<file path="config.mk">
export PLATFORM = asap7
export DESIGN_NAME = blinky_soc_top
export DESIGN_NICKNAME = d
export VERILOG_FILES = /design/src/rtl/blinky_pkg.sv /design/src/rtl/blinky_tick_gen.sv /design/src/rtl/blinky_soc_top.sv
export SDC_FILE = /design/constraint.sdc
export NUM_CORES = 1
export LEC_CHECK = 0
export BUFFER_PORTS_ARGS = -buffer_cell BUFx2_ASAP7_75t_R
export CORE_AREA = 1 1 5.2 5.4
export CORNER = BC
export CTS_BUF_LIST = BUFx8_ASAP7_75t_R BUFx16f_ASAP7_75t_R
export DETAILED_ROUTE_END_ITERATION = 6
export DIE_AREA = 0 0 6.2 6.4
export PLACE_DENSITY_LB_ADDON = 0.15
export SYNTH_ARGS = -nofsm -noshare
export SYNTH_HDL_FRONTEND = slang
export SYNTH_SLANG_ARGS = --single-unit
</file>
<file path="constraint.sdc">
# times in ps, capacitances in fF
create_clock -name clk -period 270 [get_ports clk]
set_clock_uncertainty 15 [all_clocks]
set_input_delay 13.5 -clock clk [delete_from_list [all_inputs] [get_ports clk]]
set_output_delay 13.5 -clock clk [all_outputs]
set_load 1 [all_outputs]
</file>
<file path="src/rtl/blinky_pkg.sv">
// Shared constants and types for the blinky LED example.
// The scan-mode constants are only used when BLINKY_SCAN_EN is defined.
package blinky_pkg;

   localparam int unsigned LED_W = 8;

   typedef enum logic {SCAN_UP, SCAN_DOWN} scan_dir_t;

   localparam logic [LED_W-1:0] LEDS_RST_COUNT = 8'h00;
   localparam logic [LED_W-1:0] LEDS_RST_SCAN  = 8'h01;

   // A divide-by-1 prescaler still needs a 1-bit counter to stay legal.
   function automatic int unsigned div_cnt_width(int unsigned clk_div);
      return (clk_div > 1) ? $clog2(clk_div) : 1;
   endfunction

endpackage

</file>
<file path="src/rtl/blinky_tick_gen.sv">
// Prescaler: counts 0..CLK_DIV-1 and raises a combinational tick on the last count.
module blinky_tick_gen
   import blinky_pkg::*;
#(
   parameter int unsigned CLK_DIV = 4
) (
   input  logic clk,
   input  logic rst_n,
   output logic tick
);

   localparam int unsigned CNT_W = div_cnt_width(CLK_DIV);
   localparam logic [CNT_W-1:0] CNT_MAX = CNT_W'(CLK_DIV - 1);

   logic [CNT_W-1:0] div_cnt_q;
   logic [CNT_W-1:0] div_cnt_d;

   // With CLK_DIV=1 the counter sits at 0, so tick is permanently high.
   assign tick = (div_cnt_q == CNT_MAX);

   always_comb begin
      div_cnt_d = div_cnt_q + 1'b1;
      if (tick) begin
         div_cnt_d = '0;
      end
   end

   always_ff @(posedge clk or negedge rst_n) begin
      if (!rst_n) begin
         div_cnt_q <= '0;
      end else begin
         div_cnt_q <= div_cnt_d;
      end
   end

endmodule

</file>
<file path="src/rtl/blinky_soc_top.sv">
// LED blinker top: binary count per tick, or a bouncing one-hot scan when
// BLINKY_SCAN_EN is defined.
module blinky_soc_top
   import blinky_pkg::*;
#(
   parameter int unsigned CLK_DIV = 4
) (
   input  logic             clk,
   input  logic             rst_n,
   output logic [LED_W-1:0] leds
);

   logic             tick;
   logic [LED_W-1:0] leds_q;
   logic [LED_W-1:0] leds_d;

   blinky_tick_gen #(
      .CLK_DIV (CLK_DIV)
   ) u_tick_gen (
      .clk   (clk),
      .rst_n (rst_n),
      .tick  (tick)
   );

`ifdef BLINKY_SCAN_EN
   scan_dir_t dir_q;
   scan_dir_t dir_d;

   // Direction flips on the same edge the end LED lights, so ends are not repeated.
   always_comb begin
      leds_d = leds_q;
      dir_d  = dir_q;
      if (tick) begin
         unique case (dir_q)
            SCAN_UP: begin
               leds_d = leds_q << 1;
               if (leds_d == 8'h80) begin
                  dir_d = SCAN_DOWN;
               end
            end
            SCAN_DOWN: begin
               leds_d = leds_q >> 1;
               if (leds_d == 8'h01) begin
                  dir_d = SCAN_UP;
               end
            end
         endcase
      end
   end

   always_ff @(posedge clk or negedge rst_n) begin
      if (!rst_n) begin
         leds_q <= LEDS_RST_SCAN;
         dir_q  <= SCAN_UP;
      end else begin
         leds_q <= leds_d;
         dir_q  <= dir_d;
      end
   end
`else
   always_comb begin
      leds_d = leds_q;
      if (tick) begin
         leds_d = leds_q + 1'b1;
      end
   end

   always_ff @(posedge clk or negedge rst_n) begin
      if (!rst_n) begin
         leds_q <= LEDS_RST_COUNT;
      end else begin
         leds_q <= leds_d;
      end
   end
`endif

   assign leds = leds_q;

endmodule

</file>
==> results of run 1 <==
metrics by stage:
stage	cell area, sq um	util	cells	setup slack (ps)
6_report	9.19	0.511	92	90.9
5_1_grt	9.19	0.511	92	86.3
4_1_cts	9.19	0.511	92	91.0
3_5_place_dp	8.44	0.470	86	91.8
3_3_place_gp	8.44	0.470	86	93.3
2_1_floorplan	6.85	-	45	96.2
critical path, cell delays in order (launching register included):
cell and delay [ps]:
DFFASRHQNx1 52, OR5x1 48, OR5x1 39, XNOR2x1 10
report_power, final:
| part | switching (uW) | internal, uW |
|---|---|---|
| Clock | 19.1 | 50.1 |
| Combinational | 2.56 | 0.986 |
| Sequential | 0 | 36.3 |
routing by layer:
layer  routed length (um)  GRT usage  up-vias
M6                      0          0        0
M3                     42     0.0586       24
M1                      -          -      145
M2                     32     0.0734      207
M5                      3     0.0184        0
M4                     12     0.0261        7
M7                      0          0        -
layout by cell type (no fill, tap or decap), drive strengths merged:
master,n
BUF,15
DFFASRHQN,10
TIEHI,10
INV,8
XNOR2,6
OR5,2
OR3,2
OAI21,2
AND2,2
XOR2,1
OR4,1
OR2,1
state kept, by name (all words and copies together), names as in the netlist:
name / flops
leds: 8
u_tick_gen.div_cnt_q: 2
kinds of logic after synthesis:
| logic type | synth area share |
|---|---|
| flops | 0.587 |
| simple gates | 0.135 |
| buf+inv | 0.0542 |
| xor+xnor | 0.181 |
| compound gates | 0.0361 |
| other cells | 0.00677 |
layout make-up:
cell class                      count  area, sq um  share of cell area
Timing Repair Buffer               12        0.875              0.0952
Tie cell                           10        0.437              0.0476
Multi-Input combinational cell     17         2.27               0.248
Sequential cell                    10         3.79               0.413
Inverter                            8        0.350              0.0381
Tap cell                           32        0.933               0.102
Clock buffer                        3        0.525              0.0571
synth_stat cells:
cell,instances,area [sq um]
AND2x2,2,0.175
DFFASRHQNx1,10,3.79
INVx1,8,0.350
OAI21x1,2,0.233
OR2x2,1,0.0875
OR3x4,2,0.262
OR4x2,1,0.117
OR5x1,2,0.233
TIEHIx1,1,0.0437
XNOR2x1,3,0.525
XNOR2x2,3,0.481
XOR2x2,1,0.160
worst min-delay path by stage:
| stage | from | to | slack [ps] | cells past startpoint |
|---|---|---|---|---|
| after detailed placement | rst_n | leds[7]$_DFFE_PN0P_ | 3 | 1 |
| final | rst_n | leds[6]$_DFFE_PN0P_ | 1 | 4 |
| after global placement | rst_n | leds[6]$_DFFE_PN0P_ | 3 | 1 |
| after CTS | rst_n | leds[6]$_DFFE_PN0P_ | 1 | 4 |
| after floorplan | rst_n | leds[0]$_DFFE_PN0P_ | -18 | 0 |
| after global routing | rst_n | leds[5]$_DFFE_PN0P_ | 3 | 4 |
==> metrics.md, run 1 <==
| Metric | Value |
|---|---|
| Outcome | finished clean |
| Total number of vias | 383 |
| Gr usage total | 0.0350 |
| Drt via density | 4.16 |
| Critical path destination | leds[7]$_DFFE_PN0P_ |
| Actual slew at the worst max-slew pin | 38.3 ps |
| Final ANT Viol Nets | 0 |
| Critical path required time | 273 ps |
| Die footprint | 39.7 sq um |
| Cell Pwr Density | 11900 nW/um^2 |
| Largest net degree at the start of global routing | 11 |
| CTS buffer count | 3 |
| Worst Setup End Kind | register |
| CP max FO | 5 |
| CP arrival | 182 ps |
| Longest Clk Path Bufs | 2 |
| Post-CTS Setup Inserts | 0 |
| Routed WL | 90 um |
| Crit path kind | reg -> reg |
| Slew Limit Fails | 0 |
| Max-slew headroom | 0.880 |
| Min cycle time layout | 179 ps |
| Share of layout cells above drive strength 1 | 0.417 |
| Inserted Diodes | 0 |
| Period Utilization, post-route | 0.663 |
| Netlist Area Pre-Place | 6.46 sq um |
| CTS hold repair buffers | 3 |
| CP Launch Point | u_tick_gen.div_cnt_q[0]$_DFF_PN0_ |
| Layout fillers | 107 |
| Yosys warns | 1 |
| Pre-antenna DRT Iters | 2 |
| H-tree level count | 1 |
| Sequential cell area fraction in the yosys report | 0.587 |
| DRC Markers | 0 |
| HP Class | in -> async |
| Clock slew at reported path FFs | 8 ps |
| MaxCap Viol Count | 0 |
| CTS tree | built |
| Setup slack, reg-to-reg | 91 ps |
| Max rail drop VDD | 3.69 mV |
| CORE AREA | 18.0 sq um |
| Rows | 16 |
| Nets | 64 |
| Final setup TNS | 0 ps |
| Top Ports | 10 |
| Yosys reg bits | 10 |
| Post-Syn Area per Cell | 0.179 sq um |
| FF-to-FF path depth | 3 |
| Final hold viol count | 0 |
| First-pass GRT wire length | 165 um |
| F_max | 5580 MHz |
| Area growth, synth to finish | 42.2% |
| FF-to-FF End | leds[7]$_DFFE_PN0P_ |
| Horiz. Die Dim | 6.20 um |
| Worst skew pair latency | 32 ps |
| Number of global-route vias before repair | 417 |
| Static Leak | 0.00460 uW |
| Initial Util | 0.360 |
| DP HPWL | 73.2 um |
| CP Launch Type | register |
| Post-Synthesis Cells | 36 |
| RSZ-0062 raised after global routing | no |
| Design Power | 109 uW |
| Mean routed wirelength per cell | 0.978 um |
| Root Driver | BUFx8 |
| Total grt overflow | 0 |
| Final setup violation count | 0 |
| Tightest hold margin | 0.954 ps |
| Sink Count | 10 |
| Initial DRC Count | 8 |
| Floorplan die height | 6.40 um |
| Resized Gates After CTS | 0 |
| GPL Wtd Cong | 0.479 |
| Netlist cell types | 12 |
| Port Buffers | 9 |
| Reg-to-Reg Start | u_tick_gen.div_cnt_q[0]$_DFF_PN0_ |
Power figures use the tool's default switching activity.
==> run 2: changes to the inputs <==
==> constraint.sdc (replaced) <==
# times in ps, capacitances in fF
create_clock -name clk -period 180 [get_ports clk]
set_clock_uncertainty 15 [all_clocks]
set_input_delay 9 -clock clk [delete_from_list [all_inputs] [get_ports clk]]
set_output_delay 9 -clock clk [all_outputs]
set_load 1 [all_outputs]
==> run 2 against run 1 <==
Maximum frequency is 7.3% higher. Final area is 3.7% higher. Combinational power is 65% higher. Routed wire length is 8.9% higher. Total power is 50% higher. Setup slack worse by 78 ps. Critical path depth stayed put. Core utilization is 1.9 points higher. Register-to-register slack worse by 78 ps. Clock power is 49% higher. Critical path type unchanged.
==> metrics.md, run 2 (synthesis gave the netlist of run 1 again) <==
| Metric | Value |
|---|---|
| Min cycle time layout | 167 ps (was 179 ps) |
| Top Ports | 10 (unchanged) |
| CP arrival | 169 ps (was 182 ps) |
| First-pass GRT wire length | 177 um (was 165 um) |
| Port Buffers | 9 (unchanged) |
| CORE AREA | 18.0 sq um (unchanged) |
| Max-slew headroom | 0.883 (was 0.880) |
| M2 GRT Util | 0.0649 (was 0.0734) |
| Cell Pwr Density | 17200 nW/um^2 (was 11900 nW/um^2) |
| CP max FO | 4 (was 5) |
| Final hold viol count | 0 (unchanged) |
| CP Launch Type | register (unchanged) |
| Largest net degree at the start of global routing | 11 (unchanged) |
| Mean routed wirelength per cell | 1.02 um (was 0.978 um) |
| Max rail drop VDD | 5.35 mV (was 3.69 mV) |
| Die footprint | 39.7 sq um (unchanged) |
| Slew Limit Fails | 0 (unchanged) |
| GR Util M4 | 0.0284 (was 0.0261) |
| Static Leak | 0.00506 uW (was 0.00460 uW) |
| Crit path buf inv count | 0 (unchanged) |
| Final setup violation count | 0 (unchanged) |
| Routed WL | 98 um (was 90 um) |
| Pre-antenna DRT Iters | 1 (was 2) |
| FF-to-FF End | leds[7]$_DFFE_PN0P_ (unchanged) |
| Most common cell on crit path | OR5x1 (unchanged) |
| Longest Clk Path Bufs | 2 (unchanged) |
| MaxCap Viol Count | 0 (unchanged) |
| Top Usage Layer GRT | M3 (was M2) |
| Design Power | 164 uW (was 109 uW) |
| Worst Setup End Kind | register (unchanged) |
| CTS buffer count | 3 (unchanged) |
| Max FFs per register | 8 (unchanged) |
| HP Class | in -> async (unchanged) |
| Sink Count | 10 (unchanged) |
| Root Driver | BUFx8 (unchanged) |
| Inserted Diodes | 0 (unchanged) |
| Horiz. Die Dim | 6.20 um (unchanged) |
| CP top delay family | simple AND/OR/NAND/NOR gates (unchanged) |
| Commonest non-fill, non-tap cell in the layout | BUFx2 (unchanged) |
| Worst skew pair latency | 32 ps (about the same) |
| Drt via density | 4.35 (was 4.16) |
| Cell Chain, Critical Path | OR5x1 -> OR5x1 -> XNOR2x1 (unchanged) |
| DP HPWL | 77.5 um (was 73.2 um) |
| Number of global-route vias before repair | 444 (was 417) |
| RSZ-0062 raised after global routing | no (unchanged) |
| CTS tree | built (unchanged) |
| Post-CTS Setup Inserts | 0 (unchanged) |
| Critical Path Max Stage Delay | 50 ps (was 52 ps) |
| DRC Markers | 0 (unchanged) |
| Nets | 68 (was 64) |
| Outcome | finished clean (unchanged) |
| Actual slew at the worst max-slew pin | 37.5 ps (was 38.3 ps) |
| F_max | 5990 MHz (was 5580 MHz) |
| Reg-to-Reg Start | leds[0]$_DFFE_PN0P_ (was u_tick_gen.div_cnt_q[0]$_DFF_PN0_) |
| Setup slack, reg-to-reg | 13 ps (was 91 ps) |
| Clock slew at reported path FFs | 8 ps (about the same) |
| Total grt overflow | 0 (unchanged) |
| Total number of vias | 418 (was 383) |
| Initial Util | 0.360 (unchanged) |
| Final ANT Viol Nets | 0 (unchanged) |
| Period Utilization, post-route | 0.928 (was 0.663) |
| Final setup TNS | 0 ps (unchanged) |
| Floorplan die height | 6.40 um (unchanged) |
| Critical path required time | 182 ps (was 273 ps) |
| Share of layout cells above drive strength 1 | 0.453 (was 0.417) |
| Crit path kind | reg -> reg (unchanged) |
| H-tree level count | 1 (unchanged) |
| Initial DRC Count | 0 (was 8) |
| FF-to-FF path depth | 3 (unchanged) |
| CP max stage cell | DFFASRHQNx1 (unchanged) |
| Area growth, synth to finish | 47.4% (was 42.2%) |
| Rows | 16 (unchanged) |
| Commonest non-fill, non-tap cells in the layout | 13 x BUFx2, 10 x DFFASRHQNx1, 10 x TIEHIx1 (was 12 x BUFx2, 10 x DFFASRHQNx1, 10 x TIEHIx1) |
| Gr usage total | 0.0377 (was 0.0350) |
| Core Util, Final | 0.530 (was 0.511) |
| GPL Wtd Cong | 0.463 (was 0.479) |
| Global-route track usage on M3 | 0.0730 (was 0.0586) |
==> run 2: metrics by stage <==
| step | cell area (sq um) | setup slack, ps | std cells | hold slack, ps |
|---|---|---|---|---|
| after floorplan | 6.85 | 6.21 | 45 | -22.9 |
| after global placement | 8.70 | 16.3 | 89 | -1.18 |
| after detailed placement | 8.70 | 14.6 | 89 | -1.20 |
| after CTS | 9.52 | 13.5 | 96 | 8.32 |
| after global routing | 9.52 | 9.77 | 96 | 10.6 |
| final | 9.52 | 13.0 | 96 | 8.67 |
==> run 2: worst max path at each step <==
stage,start,slack (ps),endpoint,cells after the start
2_1_floorplan,u_tick_gen.div_cnt_q[0]$_DFF_PN0_,6,leds[7]$_DFFE_PN0P_,3
3_3_place_gp,leds[0]$_DFFE_PN0P_,16,leds[7]$_DFFE_PN0P_,3
3_5_place_dp,leds[0]$_DFFE_PN0P_,15,leds[7]$_DFFE_PN0P_,3
4_1_cts,leds[0]$_DFFE_PN0P_,14,leds[7]$_DFFE_PN0P_,3
5_1_grt,leds[1]$_DFFE_PN0P_,10,leds[7]$_DFFE_PN0P_,3
6_report,leds[0]$_DFFE_PN0P_,13,leds[7]$_DFFE_PN0P_,3
==> run 2: power by group <==
| group | switching [uW] | internal [uW] |
|---|---|---|
| sequential | 0 | 54.5 |
| combinational | 4.00 | 1.84 |
| clock | 28.3 | 75.2 |
==> run 2: area by class of cell <==
type	count	area, sq um
fill	98	8.44
sequential	10	3.79
multi-input combinational	17	2.27
timing repair buffer	16	1.21
tap	32	0.933
clock buffer	3	0.525
tie	10	0.437
inverter	8	0.350
==> run 2: what timing repair did <==
item | in CTS | in global routing
hold endpoints to repair | 10 | 0
resized for setup | 0 | 0
setup endpoints to repair | 0 | 0
hold buffers | 4 | 0
==> run 2: worst reg2reg max path, stage delays in order (launching register included) <==
cell and delay (ps):
DFFASRHQNx1 50, OR5x1 40, OR5x1 39, XNOR2x1 10
==> run 2: layer usage <==
layer	vias up	wire length, um	share of wire
M3	18	49	0.50
M2	241	34	0.35
M1	154	-	-
M4	5	10	0.10
M5	0	4	0.041
M6	0	0	0
M7	-	0	0
==> run 3: changes to the inputs <==
--- a/config.mk
+++ b/config.mk
@@ -5,7 +5,8 @@
 export SDC_FILE = /design/constraint.sdc
 export NUM_CORES = 1
 export LEC_CHECK = 0
-export BUFFER_PORTS_ARGS = -buffer_cell BUFx2_ASAP7_75t_R
+export BUFFER_PORTS_ARGS = -buffer_cell BUFx3_ASAP7_75t_R
+export CAP_MARGIN = 5
 export CORE_AREA = 1 1 5.2 5.4
 export CORNER = BC
 export CTS_BUF_LIST = BUFx8_ASAP7_75t_R BUFx16f_ASAP7_75t_R
==> run 3 against run 2 <==
Critical path depth unchanged. Combinational power increased by 3%. Setup slack got worse by 0.36 ps. Sequential cell count unchanged. Routed wire length decreased by 5.1%. Via count decreased by 9.3%. Count of clock-buffer cells in the layout unchanged. Maximum frequency decreased by 0.21%. Non-clock buffer count unchanged. Critical path type unchanged. Largest cell class unchanged.
==> metrics.md, run 3 (synthesis gave the netlist of run 1 again) <==
| Metric | Value |
|---|---|
| Outcome | finished clean (unchanged) |
| Largest net degree at the start of global routing | 11 (unchanged) |
| Area growth, synth to finish | 49.4% (was 47.4%) |
| F_max | 5980 MHz (was 5990 MHz) |
| Nets | 68 (unchanged) |
| DRC Markers | 0 (unchanged) |
| Drt via density | 3.95 (was 4.35) |
| Clock slew at reported path FFs | 8 ps (about the same) |
| Static Leak | 0.00539 uW (was 0.00506 uW) |
| Combinational power share | 0.037 (was 0.036) |
| Critical path required time | 183 ps (was 182 ps) |
| Worst Setup End Kind | register (unchanged) |
| Mean routed wirelength per cell | 0.969 um (was 1.02 um) |
| Initial DRC Count | 5 (was 0) |
| Commonest non-fill, non-tap cells in the layout | 12 x BUFx3, 10 x DFFASRHQNx1, 10 x TIEHIx1 (was 13 x BUFx2, 10 x DFFASRHQNx1, 10 x TIEHIx1) |
| Initial Util | 0.360 (unchanged) |
| CTS buffer count | 3 (unchanged) |
| Die footprint | 39.7 sq um (unchanged) |
| Placed cell count | 89 (unchanged) |
| Commonest non-fill, non-tap cell in the layout | BUFx3 (was BUFx2) |
| Clock power share | 0.630 (was 0.631) |
| Pre-antenna DRT Iters | 2 (was 1) |
| CP Launch Type | register (unchanged) |
| CP max FO | 4 (unchanged) |
| Port Buffers | 9 (unchanged) |
| H-tree level count | 1 (unchanged) |
| Final setup violation count | 0 (unchanged) |
| DP HPWL | 74.8 um (was 77.5 um) |
| Actual slew at the worst max-slew pin | 37.6 ps (was 37.5 ps) |
| FF-to-FF End | leds[7]$_DFFE_PN0P_ (unchanged) |
| Sequential Power Share | 0.334 (was 0.333) |
| Net Switching | 31.8 uW (was 32.3 uW) |
| Total grt overflow | 0 (unchanged) |
| Final hold viol count | 0 (unchanged) |
| Critical Path Max Stage Delay | 50 ps (about the same) |
| Period Utilization, post-route | 0.930 (was 0.928) |
| Final cell count without fillers | 96 (unchanged) |
| HP Class | in -> async (unchanged) |
| Most common cell on crit path | OR5x1 (unchanged) |
| Switching Fraction | 0.194 (was 0.197) |
| Share of layout cells above drive strength 1 | 0.453 (unchanged) |
| Worst skew pair latency | 31 ps (was 32 ps) |
| Sink Count | 10 (unchanged) |
| Inserted Diodes | 0 (unchanged) |
| Tightest hold margin | 7.98 ps (was 8.67 ps) |
| Total number of vias | 379 (was 418) |
| Max rail drop VDD | 5.25 mV (was 5.35 mV) |
| Max-slew headroom | 0.883 (about the same) |
| Crit path buf inv count | 0 (unchanged) |
| Gr usage total | 0.0371 (was 0.0377) |
| Post-CTS Setup Inserts | 0 (unchanged) |
| Layout fillers | 109 (was 98) |
| CTS tree | built (unchanged) |
| Slew Limit Fails | 0 (unchanged) |
| GPL Wtd Cong | 0.466 (was 0.463) |
| RSZ-0062 raised after global routing | no (unchanged) |
| Crit path kind | reg -> reg (unchanged) |
| Floorplan die height | 6.40 um (unchanged) |
| Setup slack, reg-to-reg | 13 ps (about the same) |
| Internal Dissipation | 132 uW (about the same) |
| FF-to-FF path depth | 3 (unchanged) |
| Cell Pwr Density | 16900 nW/um^2 (was 17200 nW/um^2) |
| Root Driver | BUFx8 (unchanged) |
| CP top delay family | simple AND/OR/NAND/NOR gates (unchanged) |
| Reg-to-Reg Start | leds[0]$_DFFE_PN0P_ (unchanged) |
| Min cycle time layout | 167 ps (about the same) |
| Number of global-route vias before repair | 425 (was 444) |
| CORE AREA | 18.0 sq um (unchanged) |
| Rows | 16 (unchanged) |
| Routed WL | 93 um (was 98 um) |
| Longest Clk Path Bufs | 2 (unchanged) |
| MaxCap Viol Count | 0 (unchanged) |
| Top Ports | 10 (unchanged) |
| First-pass GRT wire length | 177 um (unchanged) |
| CP max stage cell | DFFASRHQNx1 (unchanged) |
| Final ANT Viol Nets | 0 (unchanged) |
| Max FFs per register | 8 (unchanged) |
| Cell Chain, Critical Path | OR5x1 -> OR5x1 -> XNOR2x1 (unchanged) |
| CP arrival | 170 ps (was 169 ps) |
| Horiz. Die Dim | 6.20 um (unchanged) |
| Final setup TNS | 0 ps (unchanged) |
-- run 3: cell count changes in the layout (fill, tap and decap cells not counted) --
cell / previous run / this run
BUFx2: 13 / 4
BUFx3: 3 / 12
-- run 3: how the worst max path moves through the flow --
stage                                       from             endpoint  slack (ps)  cells after the start
6_report                     leds[0]$_DFFE_PN0P_  leds[7]$_DFFE_PN0P_          13                      3
5_1_grt                      leds[0]$_DFFE_PN0P_  leds[7]$_DFFE_PN0P_           9                      3
2_1_floorplan  u_tick_gen.div_cnt_q[0]$_DFF_PN0_  leds[7]$_DFFE_PN0P_           6                      3
3_5_place_dp                 leds[0]$_DFFE_PN0P_  leds[7]$_DFFE_PN0P_          14                      3
3_3_place_gp                 leds[0]$_DFFE_PN0P_  leds[7]$_DFFE_PN0P_          16                      3
4_1_cts                      leds[0]$_DFFE_PN0P_  leds[7]$_DFFE_PN0P_          12                      3
-- run 3: worst min-delay path: cells and delay by family --
family / cells / cell delay (ps)
buffers and inverters: 5 / 66
-- run 3: routing by layer --
metal  routed length [um]  global-route usage  share of wire
M4                      9              0.0250          0.097
M3                     42              0.0642           0.45
M5                      6              0.0238          0.065
M2                     34              0.0731           0.37
M6                      0                   0              0
M7                      0                   0              0
-- run 3: area by class of cell --
class,instances,area [sq um],share of cell area
well taps,32,0.933,0.0967
tie cells,10,0.437,0.0453
clock buffers,3,0.525,0.0544
repair buffers,16,1.34,0.139
inverters,8,0.350,0.0363
multi-input cells,17,2.27,0.236
flip-flops and latches,10,3.79,0.393
-- run 3: what timing repair did --
item	4_1_cts	5_1_grt
gates resized for setup	0	0
hold endpoints to repair	10	0
setup endpoints to repair	0	0
hold buffers	4	0
-- run 3: through the flow --
step	total power [uW]	util	worst slack, ps	area, sq um
floorplan	57.3	-	6.21	6.85
global placement	59.5	0.492	16.3	8.84
detailed placement	59.5	0.492	13.5	8.84
CTS	165	0.537	12.1	9.65
global route	169	0.537	8.56	9.65
finish	163	0.537	12.7	9.65
-- run 3: power by group through the flow --
stage / Clock [uW] / Combinational [uW] / Sequential [uW]
2_1_floorplan: 0 / 1.92 / 55.4
3_3_place_gp: 0 / 4.11 / 55.4
3_5_place_dp: 0 / 4.12 / 55.4
4_1_cts: 104 / 5.99 / 54.5
5_1_grt: 108 / 6.54 / 54.5
6_report: 103 / 6.01 / 54.5
